**config.mk**
```make
export PLATFORM = ihp-sg13g2
export DESIGN_NAME = packed_field_arbiter
export DESIGN_NICKNAME = d
export VERILOG_FILES = /design/src/rtl/packed_field_pkg.sv /design/src/rtl/rr_arb2.sv /design/src/rtl/packed_field_arbiter.sv
export SDC_FILE = /design/constraint.sdc
export NUM_CORES = 1
export LEC_CHECK = 0
export ABC_AREA = 1
export BUFFER_PORTS_ARGS = -buffer_cell sg13g2_buf_2
export CORE_UTILIZATION = 35
export CTS_BUF_LIST = sg13g2_buf_16
export CTS_CLUSTER_DIAMETER = 40
export DETAILED_ROUTE_END_ITERATION = 6
export PLACE_DENSITY_LB_ADDON = 0.25
export SYNTH_ARGS = -nofsm -noshare
export SYNTH_HDL_FRONTEND = slang
export SYNTH_SLANG_ARGS = --single-unit
export TNS_END_PERCENT = 1
```
**constraint.sdc**
```tcl
create_clock -name clk -period 1 [get_ports clk]
set_input_delay 0.1 -clock clk [delete_from_list [all_inputs] [get_ports clk]]
set_output_delay 0.1 -clock clk [all_outputs]
set_load 0.01 [all_outputs]
```
**src/rtl/packed_field_pkg.sv**
```systemverilog
// Shared types for the packed-field arbiter: FSM state encoding and counter limits.
package packed_field_pkg;

  typedef enum logic [1:0] {
    StEmpty,
    StHave0,
    StHave1,
    StPublish
  } state_e;

  localparam int unsigned CntWidth = 8;
  localparam logic [CntWidth-1:0] CntMax = '1;

endpackage

```
**src/rtl/rr_arb2.sv**
```systemverilog
// Two-requester round-robin arbiter; prio names the requester that wins a tie.
module rr_arb2 (
  input  logic clk,
  input  logic rst,
  input  logic i_req0,
  input  logic i_req1,
  input  logic i_enable,
  output logic o_gnt0,
  output logic o_gnt1,
  output logic o_prio
);

  logic r_prio;
  logic w_gnt0;
  logic w_gnt1;

  always_comb begin
    w_gnt0 = 1'b0;
    w_gnt1 = 1'b0;
    if (i_enable) begin
      if (i_req0 && (!i_req1 || !r_prio)) begin
        w_gnt0 = 1'b1;
      end else if (i_req1) begin
        w_gnt1 = 1'b1;
      end
    end
  end

  // A grant is only issued with its request present, so a grant is an accepted write.
  always_ff @(posedge clk) begin
    if (rst) begin
      r_prio <= 1'b0;
    end else if (w_gnt0) begin
      r_prio <= 1'b1;
    end else if (w_gnt1) begin
      r_prio <= 1'b0;
    end
  end

  assign o_gnt0 = w_gnt0;
  assign o_gnt1 = w_gnt1;
  assign o_prio = r_prio;

endmodule

```
**src/rtl/packed_field_arbiter.sv**
```systemverilog
// Two requesters fill the halves of a packed shadow struct; once both halves are written
// the struct is published to snap_out with a one-cycle pub_valid pulse.
module packed_field_arbiter
  import packed_field_pkg::*;
#(
  parameter int unsigned FIELD0_WIDTH = 4,
  parameter int unsigned FIELD1_WIDTH = 4
) (
  input  logic                                 clk,
  input  logic                                 rst,
  input  logic                                 req0_valid,
  input  logic [FIELD0_WIDTH-1:0]              req0_data,
  output logic                                 req0_ready,
  input  logic                                 req1_valid,
  input  logic [FIELD1_WIDTH-1:0]              req1_data,
  output logic                                 req1_ready,
  output logic [FIELD0_WIDTH+FIELD1_WIDTH-1:0] snap_out,
  output logic                                 pub_valid,
  output logic [CntWidth-1:0]                  overwrite_cnt
);

  typedef struct packed {
    logic [FIELD0_WIDTH-1:0] field0;
    logic [FIELD1_WIDTH-1:0] field1;
  } snap_t;

  state_e              r_state;
  snap_t               r_shadow;
  snap_t               r_snap;
  snap_t               w_shadow_next;
  logic                r_pub_valid;
  logic [CntWidth-1:0] r_ovw_cnt;
  logic                w_enable;
  logic                w_gnt0;
  logic                w_gnt1;
  logic                w_prio;
  logic                w_acc0;
  logic                w_acc1;

  assign w_enable = (r_state != StPublish) && !rst;

  rr_arb2 u_arb (
    .clk      (clk),
    .rst      (rst),
    .i_req0   (req0_valid),
    .i_req1   (req1_valid),
    .i_enable (w_enable),
    .o_gnt0   (w_gnt0),
    .o_gnt1   (w_gnt1),
    .o_prio   (w_prio)
  );

  assign w_acc0 = req0_valid && w_gnt0;
  assign w_acc1 = req1_valid && w_gnt1;

  // Arbiter grants at most one requester, so this is the single write path.
  always_comb begin
    w_shadow_next = r_shadow;
    if (w_acc0) begin
      w_shadow_next.field0 = req0_data;
    end
    if (w_acc1) begin
      w_shadow_next.field1 = req1_data;
    end
  end

  always_ff @(posedge clk) begin
    if (rst) begin
      r_state     <= StEmpty;
      r_shadow    <= '0;
      r_snap      <= '0;
      r_pub_valid <= 1'b0;
      r_ovw_cnt   <= '0;
    end else begin
      r_shadow    <= w_shadow_next;
      r_pub_valid <= 1'b0;
      case (r_state)
        StEmpty: begin
          if (w_acc0) begin
            r_state <= StHave0;
          end else if (w_acc1) begin
            r_state <= StHave1;
          end
        end
        StHave0: begin
          if (w_acc1) begin
            r_state     <= StPublish;
            r_snap      <= w_shadow_next;
            r_pub_valid <= 1'b1;
          end else if (w_acc0 && (r_ovw_cnt != CntMax)) begin
            r_ovw_cnt <= r_ovw_cnt + 1'b1;
          end
        end
        StHave1: begin
          if (w_acc0) begin
            r_state     <= StPublish;
            r_snap      <= w_shadow_next;
            r_pub_valid <= 1'b1;
          end else if (w_acc1 && (r_ovw_cnt != CntMax)) begin
            r_ovw_cnt <= r_ovw_cnt + 1'b1;
          end
        end
        StPublish: r_state <= StEmpty;
        default:   r_state <= StEmpty;
      endcase
    end
  end

  assign req0_ready    = w_gnt0;
  assign req1_ready    = w_gnt1;
  assign snap_out      = r_snap;
  assign pub_valid     = r_pub_valid;
  assign overwrite_cnt = r_ovw_cnt;

  logic w_unused;
  assign w_unused = w_prio;

endmodule

```
==> metrics.csv, run 1 <==
stage;metric;value;unit
run_status;outcome;complete, but fails checks;
run_status;violations;negative setup slack;
synthesis;yosysSeqAreaShare;55.7;%
routing;drt_iter0_markers;79;
global_routing;grt.total_usage;4.42;%
final_layout;antennaDiodeCount;0;
cts;cts_buffers;5;
floorplanning;die_w;119;µm
sta;drv_fanout;0;
global_routing;use_metal2;11.3;%
global_routing;metal3_usage;6.89;%
worst_setup_path;end_kind;flop;
placed_design;dpl.hpwl;3240;µm
global_routing;antenna_found_initial;0;
synthesis;synth.distinct_cells;21;
worst_setup_path;cp_max_fo;4;
flow_run;cap_violations;0;
placed_design;port_buffers;30;
routing;drc;0;
global_routing;busiest_layer;Metal2;
worst_setup_path;timing.rr.start;r_state[1];
worst_setup_path;crit_path_cell_trace;a21oi_2, buf_1, buf_1, buf_1, buf_1, buf_1, buf_1, buf_1, inv_2, a21oi_1;
routing;viasPerCell;4.67;
power;peakVddDrop;9.16;mV
synthesis;yosysTopAreaCell;dfrbpq_1;
sta;finalCritPeriodShare;107;%
worst_setup_path;critical_path.max_stage_delay;200;ps
floorplanning;core;0.00663;mm²
floorplanning;io_pins;31;
global_routing;gr-total-overflow;0;
placed_design;placed_area;0.00303;mm²
routing;drtPass1Iterations;4;
final_layout;layout_commonest_cell;buf_2;
power;p_sw;442;µW
power;combPwrFrac;6.6;%
worst_setup_path;cpMostUsedCell;buf_1;
synthesis;ys_top_cells_by_area;dfrbpq_1 (56%), nor2_1 (6.5%), a21oi_1 (6.3%);
floorplanning;die-area;0.0141;mm²
final_layout;layout_common_cells;buf_2 (36), tiehi (28), dfrbpq_1 (22);
sta;rsz0062_at_grt;true;
routing;vias;1121;
final_layout;postLayoutCoreUtil;50.8;%
floorplanning;die_y;119;µm
synthesis;synth_top_area_share;55.7;%
power;p_leak;221;nW
final_layout;fillers;398;
worst_setup_path;required;1010;ps
global_routing;grt.metal4_usage;0;%
synthesis;ys_ff_latch;28;
synthesis;synth_area_per_cell;16.2;µm²
worst_setup_path;worstPathArrival;1080;ps
global_routing;grt_pass1_vias;1114;
worst_setup_path;cp-start-kind;flop;
global_routing;grt_pass1_wl;6780;µm
cts;clk_latency;140;ps
sta;max_freq;938;MHz
final_layout;drive_gt1_share;28.3;%
worst_hold_path;min-delay-start;req0_data[0];
sta;worstMarginPinSlew;150;ps
power;switching_share;15.6;%
power;p_int;2.40;mW
cts;cts_tree;built;
sta;hold_ws;197;ps
sta;setup_slack;-66.4;ps
routing;drt_wl_total;4330;µm
floorplanning;num_rows;21;
sta;finalSetupViolations;2;
sta;slew_headroom;94.0;%
synthesis;yosysWarnings;1;
floorplanning;nWellTaps;0;
worst_setup_path;critPathSlowestCell;dfrbpq_2;
cts;cts.reportedPaths.clkPinSlew;20;ps
cts;clockBufferDepth;2;
power;power;2.84;mW
power;p_seq_share;56.3;%
sta;finalHoldViolations;0;
floorplanning;start_util;37.1;%
cts;cts.sinks;28;
worst_setup_path;critical_path.startpoint;r_state[1];
power;clkPwrFrac;37.1;%
final_layout;nets;251;
cts;cts_root_buffer;buf_16;
routing;wl_per_cell;18.1;µm
synthesis;synth_cells;152;
sta;fin_skew;1.88;ps
placed_design;place_congestion;0.485;
sta;slew_viol_final;0;
final_layout;finalInstanceArea;0.00337;mm²
sta;min_period;1070;ps
routing;antenna_left;0;
worst_setup_path;crit_type;reg2reg;
power;pwr_density_cell;844;mW/mm²
final_layout;syn2layout_area_growth;36.7;%
cts;h-tree-depth;2;
worst_hold_path;hold_class;in2reg;
synthesis;syn-cell-area;0.00246;mm²
global_routing;grt_max_degree;9;
critical path: cells and delay by family (launching register included):
kind / cells / cell delay [ps]
AO/OA/AOI/OAI: 2 / 170
buffers and inverters: 8 / 580
flip-flops: 1 / 200
worst paths after layout:
check,slack (ps),endpoint,depth (start not counted)
setup / recovery,-70,r_state[1],10
hold / removal,200,r_shadow[4],3
setup reg to reg,-70,r_state[1],10
hold reg to reg,300,snap_out[6],2
power by group through the flow:
stage / clock [mW] / combinational, mW / sequential (mW)
6_report: 1.05 / 0.187 / 1.60
5_1_grt: 1.12 / 0.215 / 1.60
4_1_cts: 1.08 / 0.173 / 1.59
3_5_place_dp: 0 / 0.171 / 1.61
3_3_place_gp: 0 / 0.169 / 1.61
2_1_floorplan: 0 / 0.106 / 1.61
flip-flops by register name, summed over array words and instances (netlist names):
| signal | flops |
|---|---|
| r_shadow | 8 |
| pub_valid | 1 |
| r_state | 2 |
| snap_out | 8 |
| u_arb.o_prio | 1 |
| overwrite_cnt | 8 |
cells in the mapped netlist (all sizes together):
cell and number:
nand4 1, inv 18, nand2b 8, nor3 1
nor2 26, nand2 17, a21oi 19, dfrbpq 28
xor2 1, tiehi 1, nand3 10, o21ai 13
buf 5, xnor2 4
layer usage:
layer	routed length, µm	vias to the layer above
Metal5	0	-
Metal4	40	0
Metal3	1820	6
Metal2	2480	456
Metal1	-	659
final cells by class:
type	count	area (µm²)	share of cell area, %
sequential	28	1380	41.1
multi-input combinational	100	924	27.4
timing repair buffer	58	501	14.9
clock buffer	5	227	6.74
tie	28	203	6.04
inverter	18	112	3.34
clock inverter	3	16.3	0.485
metrics by stage:
stage	setup TNS, ps	std cells	setup WS (ps)
after floorplan	-140	179	-25.5
after global placement	-3.47	223	-2.82
after detailed placement	-20.5	223	-11.5
after CTS	0	233	4.19
after global routing	-1250	240	-141
final	-127	240	-66.4
repair_timing:
item	4_1_cts	5_1_grt
gates resized for setup	1	9
hold buffers	0	0
setup endpoints to repair	4	17
setup buffers	2	7
pin swaps	1	8
kinds of logic (layout without fill, tap and decap cells):
group / count (synthesis) / in the layout / share of synthesized area [%]
simple gates: 63 / 63 / 21.6
compound gates: 32 / 32 / 12.2
flops: 28 / 28 / 55.7
buf+inv: 23 / 84 / 7.22
xor+xnor: 5 / 5 / 2.95
other cells: 1 / 28 / 0.295
(Power assumes the default switching activity.)
==> run 2, diff against run 1 <==
--- a/config.mk
+++ b/config.mk
@@ -5,8 +5,8 @@
 export SDC_FILE = /design/constraint.sdc
 export NUM_CORES = 1
 export LEC_CHECK = 0
-export ABC_AREA = 1
 export BUFFER_PORTS_ARGS = -buffer_cell sg13g2_buf_2
+export CAP_MARGIN = 15
 export CORE_UTILIZATION = 35
 export CTS_BUF_LIST = sg13g2_buf_16
 export CTS_CLUSTER_DIAMETER = 40
==> run 2 against run 1 <==
  * The flow now finishes without violations
  * Combinational power increased by 39%
  * Clock power barely moved
  * Critical endpoint is now overwrite_cnt[5]
  * Highest routed layer unchanged
  * Clock skew down 0.52 ps
  * Via count increased by 30%
==> metrics.csv, run 2 <==
stage;metric;value;unit
global_routing;grt_max_degree;9;
global_routing;grt_pass1_wl;9260;µm
worst_setup_path;regToRegSetupSlack;9;ps
floorplanning;die_y;125;µm
routing;viasPerCell;5.50;
worst_setup_path;cp-start-kind;flop;
power;combPwrFrac;8.9;%
synthesis;synth_compound_area_share;14.1;%
worst_setup_path;end_kind;flop;
synthesis;synthMostInstantiatedCell;dfrbpq_1;
worst_setup_path;r2r-end;overwrite_cnt[5];
worst_setup_path;critPathSlowestCell;dfrbpq_2;
synthesis;synth_common_cells;dfrbpq_1 (28), nor3_1 (25), a21oi_1 (15), a221oi_1 (12), nor2_1 (10);
worst_hold_path;hold_class;in2reg;
cts;h-tree-depth;2;
power;power;2.92;mW
floorplanning;io_pins;31;
global_routing;grt.total_usage;5.31;%
synthesis;synth_comb_area_leader;simple AND/OR/NAND/NOR gates;
sta;rsz0062_at_grt;true;
synthesis;yosysWarnings;1;
power;p_seq_share;55.4;%
synthesis;synth_area_per_cell;16.7;µm²
sta;min_period;991;ps
power;p_sw;483;µW
floorplanning;num_rows;23;
placed_design;port_buffers;30;
floorplanning;die_w;125;µm
synthesis;yosysTopAreaCell;dfrbpq_1;
worst_setup_path;r2r_cells;4;
run_status;outcome;finished clean;
synthesis;synth_xor_area_share;0;%
final_layout;fin_cells;265;
worst_setup_path;crit_path_cell_trace;nand4_1, nor3_2, o21ai_1, a221oi_1;
power;p_leak;265;nW
synthesis;ys_ff_latch;28;
worst_setup_path;crit_type;reg2reg;
routing;drc;0;
floorplanning;start_util;36.2;%
placed_design;dp_cells;253;
global_routing;gr-total-overflow;0;
floorplanning;core;0.00776;mm²
routing;drtPass1Iterations;5;
power;pwr_density_cell;776;mW/mm²
sta;timing.setup.tns;0;ps
final_layout;drive_gt1_share;22.3;%
sta;slew_viol_final;0;
cts;clockBufferDepth;2;
power;clkPwrFrac;35.7;%
sta;slew_headroom;92.8;%
worst_hold_path;holdPathStages;4;
synthesis;yosysSeqAreaShare;48.8;%
sta;fin_skew;1.36;ps
final_layout;postLayoutCoreUtil;48.5;%
placed_design;place_congestion;0.477;
final_layout;nets;279;
worst_setup_path;critical_path.max_stage_delay;220;ps
power;peakVddDrop;7.52;mV
floorplanning;nWellTaps;0;
final_layout;layout_commonest_cell;buf_1;
worst_setup_path;crit_buf_inv;0;
synthesis;syn-cell-area;0.00281;mm²
sta;finalSetupViolations;0;
sta;drv_fanout;0;
routing;antenna_left;0;
power;p_int;2.44;mW
sta;hold_ws;218;ps
sta;finalHoldViolations;0;
global_routing;grt_pass1_vias;1627;
cts;cts_root_buffer;buf_16;
synthesis;synthMuxAreaShare;0.645;%
routing;vias;1457;
cts;cts.sinks;28;
worst_setup_path;timing.rr.start;r_state[0];
synthesis;synth_ff_type;dfrbpq_1;
final_layout;syn2layout_area_growth;33.9;%
cts;clk_latency;140;ps
flow_run;cap_violations;0;
synthesis;synth.distinct_cells;29;
placed_design;dpl.hpwl;4430;µm
sta;finalCritPeriodShare;99.1;%
worst_setup_path;required;990;ps
routing;drt_iter0_markers;74;
final_layout;layout_common_cells;buf_1 (37), buf_2 (35), tiehi (28);
cts;cts_tree;built;
synthesis;ys_top_cells_by_area;dfrbpq_1 (49%), nor3_1 (8.1%), a221oi_1 (6.2%);
worst_setup_path;critical-path-top-delay-family;simple AND/OR/NAND/NOR gates;
floorplanning;die-area;0.0155;mm²
routing;wl_per_cell;21.9;µm
cts;cts_buffers;5;
final_layout;antennaDiodeCount;0;
synthesis;synth-simple-area-share;28.7;%
synthesis;synth_cells;168;
sta;max_freq;1010;MHz
power;switching_share;16.5;%
worst_hold_path;min_to;r_shadow[5];
global_routing;antenna_found_initial;0;
synthesis;synth_top_area_share;48.8;%
routing;drt_wl_total;5800;µm
worst_setup_path;worstPathArrival;980;ps
cts;hold_buffers;0;
worst_hold_path;min-delay-start;req0_data[1];
cts;cts.reportedPaths.clkPinSlew;20;ps
sta;worstMarginPinSlew;181;ps
worst_setup_path;cp_max_fo;7;
[run 2: cell types whose count changed after synthesis, sizes merged, moves of 7 or more]
cell	previous run	this run
nor3	1	26
nor2	26	10
a221oi	0	12
nand2	17	6
inv	18	9
and4	0	8
buf	5	12
[run 2: cells by family (layout without fill, tap and decap cells)]
| group | after synthesis | in the layout |
|---|---|---|
| simple gates | 81 | 81 |
| flops | 28 | 28 |
| compound gates | 36 | 36 |
| buf+inv | 21 | 91 |
| other cells | 1 | 28 |
| mux | 1 | 1 |
[run 2: per-layer routing]
layer / GRT usage, % / routed length [µm] / vias to the layer above
Metal5: 0 / 0 / -
Metal4: 0.0307 / 90 / 0
Metal2: 12.7 / 3110 / 628
Metal3: 8.98 / 2600 / 20
Metal1: - / - / 809
[run 2: power by group through the flow]
| stage | Sequential, mW | Combinational [mW] | Clock (mW) |
|---|---|---|---|
| CTS | 1.62 | 0.249 | 1.07 |
| global placement | 1.63 | 0.245 | 0 |
| floorplan | 1.63 | 0.153 | 0 |
| finish | 1.62 | 0.259 | 1.04 |
| detailed placement | 1.63 | 0.246 | 0 |
| global route | 1.62 | 0.290 | 1.12 |
[run 2: repair_timing]
item | 4_1_cts | 5_1_grt
pin swaps | 6 | 11
cloned | 0 | 0
resized for setup | 2 | 8
setup buffers | 1 | 6
endpoints found under the setup margin | 12 | 19
[run 2: how the worst max path moves through the flow]
stage / startpoint / end / slack [ps] / cells past startpoint
after floorplan: overwrite_cnt[0] / overwrite_cnt[4] / 50 / 4
after global placement: r_state[1] / overwrite_cnt[5] / -4 / 4
after detailed placement: r_state[0] / snap_out[6] / -40 / 5
after CTS: r_state[0] / overwrite_cnt[5] / -20 / 4
after global routing: r_state[0] / overwrite_cnt[6] / -80 / 4
final: r_state[0] / overwrite_cnt[5] / 9 / 4
[run 2: area by class of cell]
type                    count  area (µm²)
fillers                   480        4000
flip-flops and latches     28        1380
multi-input cells         118        1240
repair buffers             77         668
clock buffers               5         227
tie cells                  28         203
inverters                   9        49.0
[run 2: stage by stage]
stage	worst slack, ps	instance area (µm²)
3_3_place_gp	-3.77	3450
2_1_floorplan	48.4	3010
3_5_place_dp	-39.3	3450
4_1_cts	-21.7	3700
5_1_grt	-82.6	3770
6_report	8.70	3770
[run 2: tightest hold or removal path, stage by stage]
cell and delay [ps]:
buf_2 60, and4_1 90, a21oi_1 50, nor2_1 30
==> run 3, diff against run 2 <==
--- a/config.mk
+++ b/config.mk
@@ -11,6 +11,8 @@
 export CTS_BUF_LIST = sg13g2_buf_16
 export CTS_CLUSTER_DIAMETER = 40
 export DETAILED_ROUTE_END_ITERATION = 6
+export GPL_TIMING_DRIVEN = 0
+export HOLD_SLACK_MARGIN = 0.03
 export PLACE_DENSITY_LB_ADDON = 0.25
 export SYNTH_ARGS = -nofsm -noshare
 export SYNTH_HDL_FRONTEND = slang
==> constraint.sdc (replaced) <==
create_clock -name clk -period 1.1 [get_ports clk]
set_input_delay 0.11 -clock clk [delete_from_list [all_inputs] [get_ports clk]]
set_output_delay 0.11 -clock clk [all_outputs]
set_load 0.01 [all_outputs]
==> run 3 against run 2 <==
  * Global-route usage shrank 0.22 points
  * Power shrank 8.1%
  * Sequential cell count is the same
  * Maximum frequency shrank 9.8%
  * Setup slack lost 8.2 ps
  * Wire length shrank 3.1%
  * Largest power group unchanged
  * Design area grew 1.5%
  * First-iteration DRC count shrank 43%
  * Critical path depth grew 5
==> metrics.csv, run 3 (synthesis gave the netlist of run 2 again) <==
stage;metric;value;unit
cts;clk_latency;130;ps
placed_design;port_buffers;30;
worst_setup_path;critical_path.startpoint;r_state[0];
final_layout;layout_commonest_cell;buf_2;
placed_design;place_congestion;0.480;
sta;hold_ws;225;ps
floorplanning;die-area;0.0155;mm²
worst_setup_path;cpMostUsedCell;buf_1;
routing;wl_metal4;46;µm
sta;finalHoldViolations;0;
final_layout;antennaDiodeCount;0;
floorplanning;nWellTaps;0;
power;p_seq_share;54.8;%
cts;hold_buffers;0;
global_routing;grt_pass1_vias;1564;
placed_design;dpl.hpwl;4280;µm
power;p_int;2.25;mW
flow_run;cap_violations;0;
sta;rsz0062_at_grt;true;
cts;cts.reportedPaths.clkPinSlew;20;ps
placed_design;dp_cells;237;
worst_setup_path;critical_path.max_stage_delay;190;ps
worst_setup_path;required;1100;ps
cts;cts_tree;built;
global_routing;grt_max_degree;9;
final_layout;drive_gt1_share;24.5;%
sta;timing.setup.tns;0;ps
routing;viasPerCell;5.68;
floorplanning;core;0.00776;mm²
final_layout;layout_common_cells;buf_2 (34), tiehi (28), dfrbpq_1 (26);
sta;slew_viol_final;0;
power;clkPwrFrac;35.1;%
sta;max_freq;910;MHz
worst_setup_path;cp_max_fo;8;
global_routing;grt_pass1_wl;9000;µm
power;p_leak;267;nW
worst_setup_path;cp_num_cells;9;
routing;drt_wl_total;5620;µm
routing;wl_metal3;2520;µm
sta;slew_headroom;89.8;%
final_layout;syn2layout_area_growth;36.0;%
sta;fin_skew;1.42;ps
routing;drc;0;
worst_hold_path;hold_class;in2reg;
power;combPwrFrac;10.1;%
sta;finalSetupViolations;0;
worst_setup_path;r2r_cells;9;
routing;vias;1438;
floorplanning;io_pins;31;
worst_setup_path;timing.rr.start;r_state[0];
final_layout;fin_cells;253;
floorplanning;start_util;36.2;%
power;peakVddDrop;4.36;mV
power;switching_share;16.3;%
cts;cts.sinks;28;
routing;wl_per_cell;22.2;µm
cts;h-tree-depth;2;
worst_setup_path;critPathSlowestCell;dfrbpq_2;
worst_setup_path;critical-path-top-delay-family;buffers and inverters;
final_layout;postLayoutCoreUtil;49.3;%
cts;cts_buffers;5;
sta;finalCritPeriodShare;100;%
floorplanning;num_rows;23;
routing;antenna_left;0;
power;pwr_density_cell;702;mW/mm²
sta;min_period;1100;ps
worst_hold_path;holdPathStages;3;
worst_setup_path;cp-start-kind;flop;
cts;cts_root_buffer;buf_16;
worst_setup_path;end_kind;flop;
worst_setup_path;crit_path_cell_trace;buf_16, a21oi_2, buf_1, buf_1, buf_1, buf_2, and4_1, a221oi_1, nor3_1;
floorplanning;die_w;125;µm
run_status;outcome;finished clean;
final_layout;nets;267;
worst_setup_path;worstPathArrival;1100;ps
worst_hold_path;min-delay-start;rst;
global_routing;antenna_found_initial;0;
global_routing;grt.total_usage;5.09;%
power;p_sw;437;µW
global_routing;gr-total-overflow;0;
worst_setup_path;crit_buf_inv;5;
sta;worstMarginPinSlew;256;ps
routing;drt_iter0_markers;42;
routing;wl_metal2;3050;µm
sta;drv_fanout;0;
floorplanning;die_y;125;µm
worst_setup_path;crit_type;reg2reg;
power;power;2.69;mW
routing;drtPass1Iterations;4;
cts;clockBufferDepth;2;
==> run 3: changes by cell type in the layout (fill, tap and decap cells not counted), moves of 2 or more <==
cell	change
and3_1	+2
buf_8	+4
nor3_2	-2
buf_16	+2
and3_2	-2
nor3_1	+2
buf_1	-18
==> run 3: what timing repair did <==
action / CTS / global route
pin swaps: 7 / 9
setup endpoints to repair: 23 / 17
gates cloned: 0 / 0
setup buffers: 13 / 0
hold endpoints to repair: 0 / 0
resized for setup: 21 / 8
==> run 3: path summary, 6_finish.rpt <==
path / slack [ps] / end
worst min register to register: 300 / r_shadow[3]
worst max register to register: 0.5 / snap_out[2]
worst max-delay path: 0.5 / snap_out[2]
worst min-delay path: 220 / snap_out[3]
==> run 3: worst register-to-register path, stage delays in order, from the launching register on <==
cell and delay [ps]:
dfrbpq_2 190, buf_16 80, a21oi_2 80, buf_1 90, buf_1 70, buf_1 60, buf_2 80, and4_1 160
a221oi_1 50, nor3_1 100
==> run 3: layout make-up <==
type | count | area (µm²)
sequential | 28 | 1380
timing repair buffer | 54 | 590
tie | 28 | 203
inverter | 9 | 61.7
fill | 475 | 3940
clock buffer | 5 | 227
multi-input combinational | 118 | 1230
buffer | 11 | 138
==> run 3: per-stage QoR <==
step,cell area (µm²),worst slack (ps)
6_report,3820,0.516
3_3_place_gp,3280,10.7
5_1_grt,3820,-105
3_5_place_dp,3370,-384
2_1_floorplan,3010,148
4_1_cts,3760,1.35
==> run 3: routing by layer <==
metal | part of all wire (%) | track usage [%]
Metal3 | 45 | 8.57
Metal5 | 0 | 0
Metal4 | 0.82 | 0
Metal2 | 54 | 12.2
==> run 3: power by group through the flow <==
stage	clock (mW)	combinational, mW	sequential, mW
after global routing	1.00	0.301	1.48
after CTS	0.962	0.258	1.47
final	0.943	0.272	1.47
after detailed placement	0	0.226	1.48
after floorplan	0	0.139	1.48
after global placement	0	0.215	1.48
